===== src/rtl/control_sequencer_if.sv =====
// rtl/control_sequencer_if.sv - instruction/control bus between the issue side and control_sequencer
interface control_sequencer_if;
  logic       instr_valid;
  logic [7:0] opcode;
  logic       busywait;
  logic       instr_ready;
  logic       submuxsel;
  logic       immmuxsel;
  logic [2:0] aluop;
  logic       writeenable;
  logic       memread;
  logic       memwrite;
  logic       pc_update;
  logic       illegal;
  logic       timeout;

  modport master (
    output instr_valid, opcode, busywait,
    input  instr_ready, submuxsel, immmuxsel, aluop, writeenable,
           memread, memwrite, pc_update, illegal, timeout
  );

  modport slave (
    input  instr_valid, opcode, busywait,
    output instr_ready, submuxsel, immmuxsel, aluop, writeenable,
           memread, memwrite, pc_update, illegal, timeout
  );
endinterface


===== src/rtl/control_sequencer.sv =====
// rtl/control_sequencer.sv - multi-cycle IDLE/DECODE/EXEC/MEM/WB control sequencer with memory stall abort
module control_sequencer #(
  parameter int unsigned BUSY_TIMEOUT = 255
) (
  input  logic               clk,
  input  logic               reset,
  control_sequencer_if.slave bus
);

  typedef enum logic [2:0] {IDLE, DECODE, EXEC, MEM, WB} state_t;

  localparam logic [7:0] STALL_LIMIT = 8'(BUSY_TIMEOUT);

  state_t     state_q, state_d;
  logic [7:0] op_q, op_d;
  logic [7:0] stall_q, stall_d;
  logic [7:0] stall_inc;
  logic [2:0] alu_fn;
  logic       is_loadi, is_sub, is_lwd, is_swd, is_defined;

  always_ff @(posedge clk or negedge reset) begin
    if (!reset) begin
      state_q <= IDLE;
      op_q    <= 8'h00;
      stall_q <= 8'h00;
    end else begin
      state_q <= state_d;
      op_q    <= op_d;
      stall_q <= stall_d;
    end
  end

  assign is_loadi   = (op_q == 8'h00);
  assign is_sub     = (op_q == 8'h03);
  assign is_lwd     = (op_q == 8'h06);
  assign is_swd     = (op_q == 8'h07);
  assign is_defined = (op_q < 8'h08);
  // Saturating so a long stall can never wrap back below the limit
  assign stall_inc  = (stall_q == 8'hFF) ? stall_q : stall_q + 8'd1;

  always_comb begin
    alu_fn = 3'b000;
    case (op_q)
      8'h02, 8'h03: alu_fn = 3'b001;
      8'h04:        alu_fn = 3'b010;
      8'h05:        alu_fn = 3'b011;
      default:      alu_fn = 3'b000;
    endcase
  end

  always_comb begin
    state_d         = state_q;
    op_d            = op_q;
    stall_d         = stall_q;
    bus.instr_ready = 1'b0;
    bus.submuxsel   = 1'b0;
    bus.immmuxsel   = 1'b0;
    bus.aluop       = 3'b000;
    bus.writeenable = 1'b0;
    bus.memread     = 1'b0;
    bus.memwrite    = 1'b0;
    bus.pc_update   = 1'b0;
    bus.illegal     = 1'b0;
    bus.timeout     = 1'b0;

    case (state_q)
      IDLE: begin
        // Gated by reset so ready stays low while reset is held
        bus.instr_ready = reset;
        if (bus.instr_valid) begin
          op_d    = bus.opcode;
          state_d = DECODE;
        end
      end
      DECODE: begin
        if (is_defined) begin
          state_d = EXEC;
        end else begin
          bus.illegal   = 1'b1;
          bus.pc_update = 1'b1;
          state_d       = IDLE;
        end
      end
      EXEC: begin
        bus.aluop     = alu_fn;
        bus.submuxsel = is_sub;
        bus.immmuxsel = is_loadi;
        if (is_lwd || is_swd) begin
          stall_d = 8'h00;
          state_d = MEM;
        end else begin
          state_d = WB;
        end
      end
      MEM: begin
        bus.aluop    = alu_fn;
        bus.memread  = is_lwd;
        bus.memwrite = is_swd;
        if (!bus.busywait) begin
          if (is_lwd) begin
            state_d = WB;
          end else begin
            bus.pc_update = 1'b1;
            state_d       = IDLE;
          end
        end else begin
          stall_d = stall_inc;
          if (stall_inc == STALL_LIMIT) begin
            bus.timeout = 1'b1;
            state_d     = IDLE;
          end
        end
      end
      WB: begin
        bus.aluop       = alu_fn;
        bus.submuxsel   = is_sub;
        bus.immmuxsel   = is_loadi;
        bus.writeenable = 1'b1;
        bus.pc_update   = 1'b1;
        state_d         = IDLE;
      end
      default: state_d = IDLE;
    endcase
  end

endmodule


===== src/flat_wrapper.sv =====
// flat-port wrapper written by rule: the top's interface ports become plain ports
module control_sequencer_flat 
#(
  parameter int unsigned BUSY_TIMEOUT = 255
)
  (clk, reset, bus_instr_valid, bus_opcode, bus_busywait, bus_instr_ready, bus_submuxsel, bus_immmuxsel, bus_aluop, bus_writeenable, bus_memread, bus_memwrite, bus_pc_update, bus_illegal, bus_timeout);
  control_sequencer_if bus_i ();
  input  logic clk;
  input  logic reset;
  input wire logic [$bits(bus_i.instr_valid)-1:0] bus_instr_valid;
  input wire logic [$bits(bus_i.opcode)-1:0] bus_opcode;
  input wire logic [$bits(bus_i.busywait)-1:0] bus_busywait;
  output wire logic [$bits(bus_i.instr_ready)-1:0] bus_instr_ready;
  output wire logic [$bits(bus_i.submuxsel)-1:0] bus_submuxsel;
  output wire logic [$bits(bus_i.immmuxsel)-1:0] bus_immmuxsel;
  output wire logic [$bits(bus_i.aluop)-1:0] bus_aluop;
  output wire logic [$bits(bus_i.writeenable)-1:0] bus_writeenable;
  output wire logic [$bits(bus_i.memread)-1:0] bus_memread;
  output wire logic [$bits(bus_i.memwrite)-1:0] bus_memwrite;
  output wire logic [$bits(bus_i.pc_update)-1:0] bus_pc_update;
  output wire logic [$bits(bus_i.illegal)-1:0] bus_illegal;
  output wire logic [$bits(bus_i.timeout)-1:0] bus_timeout;
  assign bus_i.instr_valid = bus_instr_valid;
  assign bus_i.opcode = bus_opcode;
  assign bus_i.busywait = bus_busywait;
  assign bus_instr_ready = bus_i.instr_ready;
  assign bus_submuxsel = bus_i.submuxsel;
  assign bus_immmuxsel = bus_i.immmuxsel;
  assign bus_aluop = bus_i.aluop;
  assign bus_writeenable = bus_i.writeenable;
  assign bus_memread = bus_i.memread;
  assign bus_memwrite = bus_i.memwrite;
  assign bus_pc_update = bus_i.pc_update;
  assign bus_illegal = bus_i.illegal;
  assign bus_timeout = bus_i.timeout;
  control_sequencer #(.BUSY_TIMEOUT(BUSY_TIMEOUT)) u_core (.clk(clk), .reset(reset), .bus(bus_i));
endmodule

===== config.mk =====
export PLATFORM = ihp-sg13g2
export DESIGN_NAME = control_sequencer_flat
export DESIGN_NICKNAME = d
export VERILOG_FILES = /design/src/rtl/control_sequencer_if.sv /design/src/rtl/control_sequencer.sv /design/src/flat_wrapper.sv
export SDC_FILE = /design/constraint.sdc
export NUM_CORES = 1
export LEC_CHECK = 0
export ABC_AREA = 1
export BUFFER_PORTS_ARGS = -buffer_cell sg13g2_buf_2
export CORE_UTILIZATION = 25
export DETAILED_ROUTE_END_ITERATION = 16
export PLACE_DENSITY = 0.38
export SLEW_MARGIN = 25
export SYNTH_ARGS = -nofsm -noshare
export SYNTH_HDL_FRONTEND = slang
export SYNTH_SLANG_ARGS = --single-unit

===== constraint.sdc =====
create_clock -name clk -period 3.1 [get_ports clk]
set_clock_uncertainty 0.1 [all_clocks]
set_input_delay 0.31 -clock clk [delete_from_list [all_inputs] [get_ports clk]]
set_output_delay 0.31 -clock clk [all_outputs]
set_load 0.01 [all_outputs]

===== ihp-sg13g2_excerpts/config.mk =====
# Excerpt of ihp-sg13g2/config.mk
# A value set with ?= is a default, which the design's own settings replace.
export DONT_USE_CELLS += \
sg13g2_lgcp_1 \
sg13g2_sighold \
sg13g2_slgcp_1 \
sg13g2_dfrbp_2
export IO_PLACER_V ?= Metal2
export IO_PLACER_H ?= Metal3
export MIN_ROUTING_LAYER    ?= Metal2
export MAX_ROUTING_LAYER    ?= Metal5

===== ihp-sg13g2_excerpts/tech.lef =====
# Excerpt of ihp-sg13g2/lef/sg13g2_tech.lef
LAYER Metal1
  TYPE ROUTING ;
  DIRECTION HORIZONTAL ;
  PITCH 0.42 ;
  WIDTH 0.16 ;
END Metal1
LAYER Metal2
  TYPE ROUTING ;
  DIRECTION VERTICAL ;
  PITCH 0.48 ;
  WIDTH 0.20 ;
END Metal2
LAYER Metal3
  TYPE ROUTING ;
  DIRECTION HORIZONTAL ;
  PITCH 0.42 ;
  WIDTH 0.20 ;
END Metal3
LAYER Metal4
  TYPE ROUTING ;
  DIRECTION VERTICAL ;
  PITCH 0.48 ;
  WIDTH 0.20 ;
END Metal4
LAYER Metal5
  TYPE ROUTING ;
  DIRECTION HORIZONTAL ;
  PITCH 0.42 ;
  WIDTH 0.20 ;
END Metal5
# Excerpt of ihp-sg13g2/lef/sg13g2_stdcell.lef
SITE CoreSite
  CLASS CORE ;
  SIZE 0.48 BY 3.78 ;
END CoreSite

===== ihp-sg13g2_excerpts/setRC.tcl =====
# Excerpt of ihp-sg13g2/setRC.tcl
# Resistance in kohm and capacitance in pF, per um of wire. Final timing uses extracted values instead.
set_layer_rc -layer Metal2 -resistance 2.53519E-03 -capacitance 1.69121E-04
set_layer_rc -layer Metal3 -resistance 1.54329E-03 -capacitance 1.82832E-04
set_layer_rc -layer Metal4 -resistance 6.31424E-04 -capacitance 1.66454E-04
set_layer_rc -layer Metal5 -resistance 6.84051E-04 -capacitance 8.57431E-05
set_wire_rc -signal -resistance 2.07259E-03 -capacitance 1.73072E-04
set_wire_rc -clock -resistance 2.48603E-03 -capacitance 1.44812E-04

===== ihp-sg13g2_excerpts/cells.lib =====
/* An excerpt, not the whole library; the values are those that the flow read. It holds, for a
   selection of cell families, the type with the most total area after synthesis (run 1). Some cells
   of the worst setup path after layout (run 1) are included. Some of that path's arcs have their
   delay table, in full. Other cells, attributes and tables are omitted. */
/* ihp-sg13g2/lib/sg13g2_stdcell_typ_1p20V_25C.lib */
library (sg13g2_stdcell_typ_1p20V_25C) {
  delay_model : table_lookup;
  capacitive_load_unit (1,pf);
  leakage_power_unit : "1pW";
  time_unit : "1ns";
  voltage_unit : "1V";
  nom_temperature : 25;
  nom_voltage : 1.2;
  operating_conditions (sg13g2_stdcell_typ_1p20V_25C) {
    process : 1;
    temperature : 25;
    voltage : 1.2;
  }
  lu_table_template (TIMING_DELAY_7x7ds1) {
    variable_1 : input_net_transition;
    variable_2 : total_output_net_capacitance;
  }
  cell (sg13g2_dfrbpq_1) {
    area : 48.9888;
    cell_leakage_power : 510.516;
    pin (Q) {
      direction : "output";
      function : "IQ";
      max_capacitance : 0.3;
      timing () {
        related_pin : "CLK";
        timing_sense : non_unate;
        timing_type : rising_edge;
        cell_rise (TIMING_DELAY_7x7ds1) {
          index_1 ("0.0186, 0.0966, 0.174, 0.3294, 0.6408, 1.263, 2.5074");
          index_2 ("0.001, 0.0234, 0.039, 0.0648, 0.108, 0.18, 0.3");
          values ( \
            "0.156312, 0.221556, 0.264872, 0.336742, 0.456284, 0.655461, 0.98727", \
            "0.193883, 0.259702, 0.303134, 0.374646, 0.494267, 0.693571, 1.02603", \
            "0.219552, 0.28525, 0.328671, 0.400172, 0.519756, 0.718981, 1.05283", \
            "0.258003, 0.323679, 0.367198, 0.438686, 0.558207, 0.75734, 1.0894", \
            "0.313349, 0.378983, 0.422406, 0.494019, 0.613563, 0.812697, 1.14462", \
            "0.389671, 0.455303, 0.498808, 0.570266, 0.689911, 0.889149, 1.22102", \
            "0.492522, 0.55849, 0.601935, 0.673454, 0.793027, 0.992345, 1.32417" \
          );
        }
      }
    }
    pin (CLK) {
      direction : "input";
      capacitance : 0.00276968;
      rise_capacitance : 0.00296935;
      fall_capacitance : 0.00253673;
    }
    pin (D) {
      direction : "input";
      capacitance : 0.00141962;
      rise_capacitance : 0.00140953;
      fall_capacitance : 0.00142972;
    }
    pin (RESET_B) {
      direction : "input";
      capacitance : 0.00508666;
      rise_capacitance : 0.00509659;
      fall_capacitance : 0.00507838;
    }
    ff (IQ,IQN) {
      clear : "RESET_B'";
      clocked_on : "CLK";
      next_state : "D";
    }
  }
  cell (sg13g2_nand2_1) {
    area : 7.2576;
    cell_leakage_power : 81.2456;
    pin (Y) {
      direction : "output";
      function : "!(A*B)";
      max_capacitance : 0.3;
    }
    pin (A) {
      direction : "input";
      capacitance : 0.00288593;
      rise_capacitance : 0.00292764;
      fall_capacitance : 0.00284422;
    }
    pin (B) {
      direction : "input";
      capacitance : 0.00297812;
      rise_capacitance : 0.00309603;
      fall_capacitance : 0.0028602;
    }
  }
  cell (sg13g2_nor2_1) {
    area : 7.2576;
    pin (Y) {
      direction : "output";
      function : "!(A+B)";
      max_capacitance : 0.3;
      timing () {
        related_pin : "B";
        timing_sense : negative_unate;
        timing_type : combinational;
        cell_rise (TIMING_DELAY_7x7ds1) {
          index_1 ("0.0186, 0.0966, 0.174, 0.3294, 0.6408, 1.263, 2.5074");
          index_2 ("0.001, 0.0234, 0.039, 0.0648, 0.108, 0.18, 0.3");
          values ( \
            "0.0354437, 0.167884, 0.257977, 0.406183, 0.654438, 1.06774, 1.75696", \
            "0.0583183, 0.203188, 0.293381, 0.442158, 0.690831, 1.10461, 1.79402", \
            "0.0706742, 0.236449, 0.327929, 0.476635, 0.725244, 1.14, 1.82824", \
            "0.0875366, 0.294866, 0.395804, 0.54924, 0.798443, 1.21217, 1.90141", \
            "0.110238, 0.382659, 0.507416, 0.682432, 0.944948, 1.36212, 2.05097", \
            "0.139966, 0.503209, 0.664244, 0.885028, 1.19355, 1.64636, 2.34522", \
            "0.178398, 0.659607, 0.878351, 1.16965, 1.5666, 2.11326, 2.89652" \
          );
        }
      }
    }
    pin (A) {
      direction : "input";
      capacitance : 0.00304068;
      rise_capacitance : 0.00301218;
      fall_capacitance : 0.00306918;
    }
    pin (B) {
      direction : "input";
      capacitance : 0.00291906;
      rise_capacitance : 0.00299277;
      fall_capacitance : 0.00284534;
    }
  }
  cell (sg13g2_o21ai_1) {
    area : 9.072;
    cell_leakage_power : 126.64;
    pin (Y) {
      direction : "output";
      function : "!((A1+A2)*B1)";
      max_capacitance : 0.3;
    }
    pin (A1) {
      direction : "input";
      capacitance : 0.00337155;
      rise_capacitance : 0.00346418;
      fall_capacitance : 0.00327892;
    }
    pin (A2) {
      direction : "input";
      capacitance : 0.0033406;
      rise_capacitance : 0.00352754;
      fall_capacitance : 0.00315366;
    }
    pin (B1) {
      direction : "input";
      capacitance : 0.00320963;
      rise_capacitance : 0.00329962;
      fall_capacitance : 0.00311964;
    }
  }
}

# Yosys cells after proc, flatten, opt, wreduce, memory -nomap -nowiden
# Index checks and enable logic that the tools add are counted.
# W data, S select, Z words.
[totals]
memories = 0
mem_bits_ro = 0
reg_bits = 19
output_inout_bits = 12
in_bits = 12
latchBits = 0
mem_bits_rw = 0
[op_classes]
n_reduce_logical = 10
n_eq_ne = 16
magnitude_cmp = 1
n_div = 0
n_addsub = 1
n_mux = 27
n_shift = 0
bitwise_logic = 0
mul = 0
[ops]
columns = ["cell", "count"]
rows = [
  ["$eq A8 B3 Y1 const B", 4],
  ["$mux W8", 3],
  ["$mux W3", 6],
  ["$eq A8 B2 Y1 const B", 2],
  ["$eq A8 B8 Y1 const B", 2],
  ["$pmux W8 S2", 1],
  ["$mux W1", 13],
  ["$pmux W3 S4", 1],
  ["$add A8 B1 Y8 const B", 1],
  ["$logic_not A8 Y1", 1],
  ["$lt A8 B4 Y1 const B", 1],
  ["$eq A3 B2 Y1 const B", 2],
  ["$pmux W2 S3", 1],
  ["$ne A2 B2 Y1 const B", 2],
  ["$reduce_and A2 Y1", 2],
  ["$reduce_or A2 Y1", 2],
  ["$eq A3 B1 Y1 const B", 1],
  ["$eq A3 B3 Y1 const B", 1],
  ["$logic_not A3 Y1", 1],
  ["$ne A3 B2 Y1 const B", 1],
  ["$pmux W1 S3", 1],
  ["$reduce_and A3 Y1", 1],
  ["$reduce_or A3 Y1", 1],
  ["$mux W2", 1],
  ["3 further kinds", 3],
]

# Logic depth before layout (Yosys ltp)
# Gate-level depths: netlist (run 1).
[depth]
ltp_word = 6
depth_mapped = 9
mapped_depth_nobuf = 9

# Least setup slack after synthesis (run 1)
# No wires, ideal clock.
[synth_path]
path_kind = "register to output"
startpoint = "reg u_core.stall_q[0]"
endpoint = "out bus_timeout"
required_time_ps = 2690
arrival_ps = 934
stages_incl_launch_ff = 7
setup_slack_ps = 1756
n_path_buf = 0
path_cell_list = "dfrbpq_1 nand2_1 nor3_1 nand4_1 a21oi_1 nand3_1 nor2_1"
[synth_via]
elab_chain_len = 6
elab_cells_between_ends = 7
[synth_rtl]
columns = ["item", "line", "rtl"]
rows = [
  ["start, declared", "control_sequencer.sv:16", "logic [7:0] stall_q, stall_d;"],
  ["start signal, assigned", "control_sequencer.sv:29", "stall_q <= stall_d;"],
  ["$add A8 B1 Y8 or $eq A8 B8 Y1 (tied branches)", "control_sequencer.sv:39", "assign stall_inc = (stall_q == 8'hFF) ? stall_q : stall_q + 8'd1;"],
  ["$mux W8 (*)", "control_sequencer.sv:39", ""],
  ["$eq A8 B8 Y1 (*)", "control_sequencer.sv:108", "if (stall_inc == STALL_LIMIT) begin"],
  ["$mux W1 (*)", "control_sequencer.sv:108", ""],
  ["$mux W1 (*)", "control_sequencer.sv:99", "if (!bus.busywait) begin"],
  ["$mux W1 (*)", "control_sequencer.sv:66", "case (state_q)"],
  ["end, declared", "flat_wrapper.sv:22", "output wire logic [$bits(bus_i.timeout)-1:0] bus_timeout;"],
]
# Mark *: on every way between the ends. The rest lies on a longest branch, timed or not.

# Worst setup path in the final report (run 1)
# Ends and elaborated chain as after synthesis.

# The excerpt's cells in the synthesized netlist (run 1)
[synth_cell_usage]
columns = ["lib_cell", "count", "area_um2"]
rows = [
  ["dfrbpq_1", 19, 930.8],
  ["nand2_1", 19, 137.9],
  ["o21ai_1", 15, 136.1],
  ["nor2_1", 16, 116.1],
  ["types not in the excerpt (19)", 67, 620.5],
  ["total", 136, 1941.4],
]

# Cell delays on the worst setup path of the routed design (run 1)
# Extracted parasitics: loads include the wires, and delays are computed at the effective capacitance, not at the whole load.
[layout_launch]
path_kind = "register to output"
launch_clock_arrival_ns = 0.1849
[layout_arcs]
columns = ["lib_cell", "pins", "edges", "wire_delay_in_ns", "input_transition_ns", "output_load_pF", "arc_delay_ns"]
rows = [
  ["dfrbpq_1", "CLK->Q", "rise->rise", 0.0000, 0.0407, 0.0177, 0.2155],
  ["nand2_1", "A->Y", "rise->fall", 0.0001, 0.0795, 0.0152, 0.1166],
  ["nor3_1", "C->Y", "fall->rise", 0.0002, 0.1034, 0.0075, 0.1412],
  ["nand4_1", "A->Y", "rise->fall", 0.0001, 0.1367, 0.0223, 0.2774],
  ["a21oi_1", "A1->Y", "fall->rise", 0.0001, 0.2782, 0.0038, 0.1198],
  ["nand3_1", "A->Y", "rise->fall", 0.0000, 0.0778, 0.0081, 0.1091],
  ["nor2_1", "B->Y", "fall->rise", 0.0000, 0.0946, 0.0035, 0.0739],
  ["buf_2", "A->X", "rise->rise", 0.0000, 0.0608, 0.0131, 0.0950],
]
[layout_capture]
arrival_ns = 1.3341
required_time_ns = 2.6900
setup_slack_ns = 1.3559

==> run metrics, run 1 <==
peak fanout along the critical path 6; Die Y 123.1 µm; Avg Synthesized Cell Area 14.28 µm²; largest net degree at the start of global routing 9; final core occ 30.48%; Die ar. 15160 µm²; area of the mapped netlist 1941 µm²; chip width 123.1 µm; Filler cells 527; H-tree levels 2; hold depth 3; Post-CTS Setup Inserts 0; CTS Buf Count 5; maxcap violations 0; Port Buffer Count 22; FF-to-FF Start u_core.op_q[6]; Crit path required time 2690 ps; Routed WL 3724 µm; flip-flop and latch area 930.8 µm²; vias after detailed routing 938; # resized after CTS 0; DP HPWL 3064 µm; layout overhead on the synthesized area 14.67%; CTS tree built; Core ar. 7305 µm²; run status complete, no violations; number of global-route vias before repair 1014; Critical Path AT 1330 ps; Final period util 56.26%; Yosys top cell by area dfrbpq_1; Setup CP Type reg2out; Tmin final 1744 ps; layout net count 178; share of layout cells above drive strength 1 19.39%; Worst slew margin 84.20%; #FFs+latches synth 19; multi-input logic area 861.8 µm²; Synth area leaders dfrbpq_1 (48%), nand2_1 (7.1%), o21ai_1 (7.0%); sequential area share after synthesis 47.94%; wire per inst 22.57 µm; TNS Setup 0 ps; flop2flop setup slack 1720 ps; Mapped Cells 136; Clk Latency, worst-skew pair 190 ps; Hold Vio Cnt, Final 0; DRC viols 0; Critical-path top delay cell nand4_1; pins over their fanout limit 0; Avg Vias per Cell 5.685; Unique masters post-synth 23; initial core utilization 26.58%; launching element type of the critical path flip-flop; clock-pin slew on the worst setup and hold paths 40 ps; antenna viol nets, final 0; row cnt 22; hold buffers post-CTS 0; CTS sink cnt 19; CP peak stage delay 280 ps; antenna violations before repair 0; P_leak 317.8 nW; # IOs 24; grt ovf 0; commonest non-fill, non-tap cell in the layout inv_1; Slew Viols, Final 0; routability cong. 0.5084; hold path startpoint bus_opcode[1]; diode count 0; Tot Pwr 0.0007631 W; 1st-iter DRT viols 53; dpl ws 1563 ps; worst slew pin tran 396.2 ps; Root Buffer buf_4; gr usage total 3.646%; crit path cell chain nand2_1 -> nor3_1 -> nand4_1 -> a21oi_1 -> nand3_1 -> nor2_1 -> buf_2; HP Class in2reg; Max clock buf depth 2; Detailed Routing Iterations Pass 1 4; Hold EP u_core.op_q[1]; Reg2Reg Depth 5; RSZ-0062 raised after global routing false; final setup vio count 0; PwrDens 342.8 nW/µm²; highest-count cells in the layout ignoring fill and taps inv_1 (23), buf_2 (22), nand2_1 (19), dfrbpq_1 (19), nor2_1 (16); first-pass GRT wire length 6141 µm; YS warnings 1; fin worst setup slack 1356 ps; share of the synthesized area in the top cell type 47.94%; syn nets 148; tap cells 0; Max Freq 573.4 MHz; Reg-to-Reg End u_core.stall_q[2]; Peak VDD IR 0.002033 V; non-filler cells, final 165; Worst setup EP type primary output; placed cell count 159
==> metal layers <==
metal	routed length, µm	global-route usage, %
Metal5	0	0
Metal4	40	0
Metal3	1925	6.403
Metal2	1758	8.405
==> power by group <==
group | internal (W) | switching (W)
combinational | 0.0000771 | 0.0000908
sequential | 0.000445 | 0.0000324
clock | 0.0000603 | 0.0000572
total | 0.000582 | 0.000180
==> worst max-delay path, delay by kind of cell (launching register included) <==
kind	cells	cell delay (ps)
AND/OR/NAND/NOR	5	720
buffers and inverters	1	90
flip-flops	1	220
AO/OA/AOI/OAI	1	120
==> Yosys cell counts <==
master    instances
o21ai_1          15
inv_1            22
tielo             1
nand4_1           2
mux2_1            4
xor2_1            1
nor2_2            1
nand3b_1          1
a21oi_1           9
nor2b_1           3
nor2_1           16
inv_2             1
dfrbpq_1         19
nand3_1           4
nor3_2            1
nor4_1            1
a21o_1            3
xnor2_1           2
nand2_1          19
nor3_1            7
mux2_2            1
buf_1             2
or4_2             1
==> metrics by stage <==
step / hold WS [ps] / cell area, µm²
2_1_floorplan: 181.2 / 1941
3_3_place_gp: 206.0 / 2148
3_5_place_dp: 204.8 / 2148
4_1_cts: 197.7 / 2226
5_1_grt: 197.7 / 2226
6_report: 202.8 / 2226
==> flip-flops by register name, summed over array words and instances, names as in the netlist <==
name	count
u_core.stall_q	8
u_core.state_q	3
u_core.op_q	8
==> worst max-delay path by stage <==
stage	from	to
6_report	u_core.stall_q[0]	bus_timeout
5_1_grt	u_core.stall_q[0]	bus_timeout
4_1_cts	u_core.stall_q[0]	bus_timeout
3_5_place_dp	u_core.stall_q[0]	bus_timeout
3_3_place_gp	u_core.stall_q[0]	bus_timeout
2_1_floorplan	u_core.stall_q[0]	bus_timeout
==> layout make-up <==
class,instances,area share [%]
clock buffer,5,3.260
sequential,19,41.81
tie,1,0.3260
inverter,23,5.705
clock inverter,1,0.2445
timing repair buffer,25,9.943
multi-input combinational,91,38.71
==> cells by family after synthesis <==
group,after synthesis,synth area share [%]
flops,19,47.94
compound gates,27,13.18
buf+inv,25,7.290
xor+xnor,3,2.243
other cells,1,0.3738
mux,5,4.766
simple gates,56,24.21
Power figures use the tool's default switching activity.
==> inputs of run 2 (changes only) <==
--- a/config.mk
+++ b/config.mk
@@ -9,7 +9,7 @@
 export BUFFER_PORTS_ARGS = -buffer_cell sg13g2_buf_2
 export CORE_UTILIZATION = 25
 export DETAILED_ROUTE_END_ITERATION = 16
-export PLACE_DENSITY = 0.38
+export PLACE_DENSITY = 0.4
 export SLEW_MARGIN = 25
 export SYNTH_ARGS = -nofsm -noshare
 export SYNTH_HDL_FRONTEND = slang
==> constraint.sdc (replaced) <==
create_clock -name clk -period 1.55 [get_ports clk]
set_clock_uncertainty 0.1 [all_clocks]
set_input_delay 0.155 -clock clk [delete_from_list [all_inputs] [get_ports clk]]
set_output_delay 0.155 -clock clk [all_outputs]
set_load 0.01 [all_outputs]
==> run metrics, run 2 (synthesis gave the netlist of run 1 again) <==
run status complete, no violations; Net Switching 0.0003753 W; Comb power frac 22.7%; Root Buffer buf_4; CP peak stage delay 290 ps; Port Buffer Count 22; peak fanout along the critical path 5; row cnt 22; share of layout cells above drive strength 1 22.86%; layout net count 188; Reg-to-Reg End u_core.stall_q[6]; hold buffers post-CTS 0; Hold Vio Cnt, Final 0; hold depth 3; Max clock buf depth 2; Core ar. 7305 µm²; Worst slew margin 90.51%; CTS Buf Count 5; Cell Area, Placed 2170 µm²; final instance area 2339 µm²; fin worst setup slack 130.2 ps; GR peak layer Metal2; global routing usage on Metal4 0%; final setup vio count 0; Crit path required time 1290 ps; RSZ-0062 raised after global routing true; Slew Viols, Final 0; DRC viols 0; critical path depth 6; clock-pin slew on the worst setup and hold paths 40 ps; Reg2Reg Depth 6; FF-to-FF Start u_core.op_q[7]; tap cells 0; Clk Latency, worst-skew pair 190 ps; Setup CP Type reg2out; Detailed Routing Iterations Pass 1 4; vias after detailed routing 974; crit path cell chain or4_2 -> nor3_2 -> nand2_2 -> nand3_1 -> nand3b_1 -> buf_2; Int Pwr 0.001172 W; Tmin final 1420 ps; Buffers & Inverters on Critical Path 1; wire per inst 22.13 µm; worst slew pin tran 237.9 ps; sequential power share 61.8%; CTS sink cnt 19; H-tree levels 2; Die ar. 15160 µm²; Filler cells 506; CP top delay family simple AND/OR/NAND/NOR gates; Critical-path top delay cell or4_2; first-pass GRT wire length 6213 µm; GRT Metal3 Usage 6.748%; Final period util 91.60%; GR Layer Usage Metal2 8.344%; hold slack 37.78 ps; Sw Ratio 24.25%; PwrDens 661.9 nW/µm²; 1st-iter DRT viols 39; commonest non-fill, non-tap cell in the layout inv_1; Die Y 123.1 µm; flip-flop and latch area 934.4 µm²; multi-input logic area 890.9 µm²; antenna viol nets, final 0; dpl ws 94.02 ps; HP Class in2reg; P_leak 316.4 nW; pins over their fanout limit 0; Peak VDD IR 0.003601 V; launching element type of the critical path flip-flop; Max Freq 704.3 MHz; maxcap violations 0; DP HPWL 3132 µm; Critical Path AT 1160 ps; gr usage total 3.732%; antenna violations before repair 0; chip width 123.1 µm; # IOs 24; largest net degree at the start of global routing 9; clock group share of total power 15.5%; CTS tree built; origin of the worst setup path u_core.op_q[7]; highest-count cells in the layout ignoring fill and taps inv_1 (23), buf_2 (22), dfrbpq_1 (17); routability cong. 0.5267; flop2flop setup slack 250 ps; Worst setup EP type primary output; biggest regs u_core.op_q: 8 flops, u_core.stall_q: 8 flops, u_core.state_q: 3 flops; diode count 0; layout overhead on the synthesized area 20.47%; initial core utilization 26.58%; critical path endpoint bus_pc_update; Avg Vias per Cell 5.566; grt ovf 0; number of global-route vias before repair 1012; Routed WL 3873 µm
run 2: cell count changes in the layout (fill, tap and decap cells not counted), sizes merged:
cell  delta
buf     +10
run 2: metal layers:
metal / vias up / wire length, µm
Metal1: 535 / -
Metal2: 429 / 1818
Metal3: 10 / 1988
Metal4: 0 / 66
Metal5: - / 0
run 2: worst min-delay path by stage:
stage	startpoint	slack (ps)	endpoint
after floorplan	reset	150	u_core.op_q[0]
after global placement	u_core.stall_q[7]	200	u_core.stall_q[7]
after detailed placement	u_core.stall_q[7]	210	u_core.stall_q[7]
after CTS	bus_opcode[0]	30	u_core.op_q[0]
after global routing	bus_opcode[1]	30	u_core.op_q[1]
final	bus_opcode[0]	40	u_core.op_q[0]
run 2: worst register-to-register path, stage delays in order (launching register included):
cell,delay (ps)
dfrbpq_1,180
or4_2,290
nor3_2,190
inv_2,70
o21ai_1,80
buf_1,180
o21ai_1,90
run 2: stage by stage:
stage | cells | setup TNS (ps) | total power [W] | utilization, %
after floorplan | 136 | 0 | 0.001196 | -
after global placement | 162 | 0 | 0.001304 | 29.71
after detailed placement | 162 | 0 | 0.001306 | 29.71
after CTS | 170 | 0 | 0.001547 | 31.17
after global routing | 175 | -6.172 | 0.001644 | 32.02
final | 175 | 0 | 0.001548 | 32.02
run 2: cell type report:
type,count,share of cell area [%]
clock buffers,5,3.103
clock inverters,1,0.2327
inverters,23,5.431
multi-input cells,91,38.09
flip-flops and latches,19,39.95
tie cells,1,0.3103
repair buffers,35,12.88
run 2: timing repair:
action,CTS,global route
endpoints found under the hold margin,0,0
setup buffers,2,5
setup endpoints to repair,1,3
pin swaps,1,3
resized for setup,1,6
run 2: power groups by stage:
stage | logic, W | registers [W] | clock network [W]
finish | 0.000352 | 0.000957 | 0.000239
global placement | 0.000344 | 0.000960 | 0
detailed placement | 0.000344 | 0.000962 | 0
global route | 0.000406 | 0.000971 | 0.000267
floorplan | 0.000251 | 0.000945 | 0
CTS | 0.000348 | 0.000953 | 0.000246
==> inputs of run 3 (changes only) <==
--- a/config.mk
+++ b/config.mk
@@ -7,10 +7,10 @@
 export LEC_CHECK = 0
 export ABC_AREA = 1
 export BUFFER_PORTS_ARGS = -buffer_cell sg13g2_buf_2
-export CORE_UTILIZATION = 25
+export CORE_UTILIZATION = 49
 export DETAILED_ROUTE_END_ITERATION = 16
-export PLACE_DENSITY = 0.4
-export SLEW_MARGIN = 25
+export GPL_ROUTABILITY_DRIVEN = 0
+export PLACE_DENSITY = 0.72
 export SYNTH_ARGS = -nofsm -noshare
 export SYNTH_HDL_FRONTEND = slang
 export SYNTH_SLANG_ARGS = --single-unit
==> run metrics, run 3 (synthesis gave the netlist of run 1 again) <==
Clk Latency, worst-skew pair 190 ps; 1st-iter DRT viols 62; Worst slew margin 90.89%; Max Freq 690.9 MHz; HP Class in2reg; Die ar. 9593 µm²; Peak VDD IR 0.005336 V; Critical-path top delay cell dfrbpq_2; hold path startpoint bus_opcode[3]; Core ar. 3774 µm²; Filler cells 215; CTS Buf Count 5; Detailed Routing Iterations Pass 1 4; highest-count cells in the layout ignoring fill and taps buf_2 (27), inv_1 (22), nand2_1 (17), dfrbpq_1 (17), nor2_1 (16); final setup vio count 0; Cell Area, Placed 2163 µm²; vias after detailed routing 962; biggest regs u_core.op_q: 8 flops, u_core.stall_q: 8 flops, u_core.state_q: 3 flops; peak fanout along the critical path 5; commonest non-fill, non-tap cell in the layout buf_2; diode count 0; tap cells 0; final core occ 60.77%; pins over their fanout limit 0; wire per inst 20.19 µm; Tmin final 1447 ps; Die Y 97.95 µm; DRC viols 0; first-pass GRT wire length 5421 µm; maxcap violations 0; antenna viol nets, final 0; CP top delay family simple AND/OR/NAND/NOR gates; layout net count 185; CP peak stage delay 210 ps; worst slew pin tran 228.3 ps; layout overhead on the synthesized area 18.13%; Worst setup EP type primary output; chip width 97.95 µm; Buffers & Inverters on Critical Path 2; CTS sink cnt 19; Setup CP Type reg2out; final instance area 2293 µm²; Final period util 93.38%; row cnt 16; Port Buffer Count 22; Metal4 wire len 146 µm; # IOs 24; run status complete, no violations; multi-input logic area 892.7 µm²; crit path cell chain nand2_2 -> nor3_2 -> nand4_1 -> buf_4 -> a21oi_2 -> nand3_1 -> nor2_1 -> buf_2; DP HPWL 2753 µm; antenna violations before repair 0; clock-pin slew on the worst setup and hold paths 60 ps; Slew Viols, Final 0; launching element type of the critical path flip-flop; Max clock buf depth 2; Crit path required time 1290 ps; grt ovf 0; DR WL Metal3 1455 µm; Critical Path AT 1190 ps; gr usage total 5.394%; flip-flop and latch area 934.4 µm²; number of global-route vias before repair 940; WL Metal2 1871 µm; FF-to-FF Start u_core.state_q[1]; origin of the worst setup path u_core.stall_q[1]; Avg Vias per Cell 5.593; CTS tree built; P_leak 101.8 nW; Root Buffer buf_2; largest net degree at the start of global routing 9; Hold Vio Cnt, Final 0; H-tree levels 2; Routed WL 3473 µm; RSZ-0062 raised after global routing true; hold slack 34.23 ps; share of layout cells above drive strength 1 23.84%; PwrDens 646.5 nW/µm²; initial core utilization 51.44%
==> run 3: cell count changes in the layout (fill, tap and decap cells not counted) <==
cell,previous run,this run
a21oi_1,9,8
buf_1,12,9
buf_2,22,27
buf_4,6,1
inv_2,1,2
a21oi_2,0,1
inv_1,23,22
nand2_1,16,17
nand2_2,3,2
==> run 3: routing by layer <==
| metal | track usage (%) | part of all wire [%] |
|---|---|---|
| Metal4 | 0.1572 | 4.2 |
| Metal2 | 13.88 | 54 |
| Metal5 | 0 | 0 |
| Metal3 | 8.278 | 42 |
==> run 3: worst paths after layout <==
kind / to / slack (ps) / depth (start not counted)
max reg2reg: u_core.stall_q[3] / 220 / 8
max: bus_timeout / 100 / 8
max in group asynchronous: u_core.stall_q[0] / 960 / 2
min reg2reg: u_core.op_q[4] / 220 / 1
min: u_core.op_q[3] / 30 / 3
min in group asynchronous: u_core.state_q[2] / 90 / 1
==> run 3: what timing repair did <==
action / CTS / global route
setup buffers: 2 / 3
resized for setup: 1 / 7
hold buffers: 0 / 0
pin swaps: 1 / 5
endpoints found under the setup margin: 1 / 2
==> run 3: layout make-up <==
| class | count | share of cell area [%] |
|---|---|---|
| Clock inverter | 1 | 0.2373 |
| Sequential cell | 19 | 40.74 |
| Clock buffer | 5 | 1.978 |
| Tie cell | 1 | 0.3165 |
| Multi-Input combinational cell | 91 | 38.92 |
| Inverter | 23 | 5.617 |
| Timing Repair Buffer | 32 | 12.18 |
==> run 3: worst min-delay path: stages <==
cell	delay, ps
buf_2	60
nor2_1	50
a21oi_1	30
==> run 3: metrics by stage <==
step	power (W)	setup WS (ps)	cells	setup TNS (ps)
3_5_place_dp	0.001305	80.86	161	0
6_report	0.001483	102.7	172	0
4_1_cts	0.001475	11.59	169	0
3_3_place_gp	0.001292	120.8	161	0
5_1_grt	0.001569	-33.73	172	-33.73
2_1_floorplan	0.001196	361.0	136	0
==> run 3: power by group <==
part	internal, W	total (W)	switching, W
Sequential	0.000889	0.000954	0.0000650
Combinational	0.000161	0.000357	0.000196
Clock	0.0000661	0.000172	0.000105
Total	0.00112	0.00148	0.000367
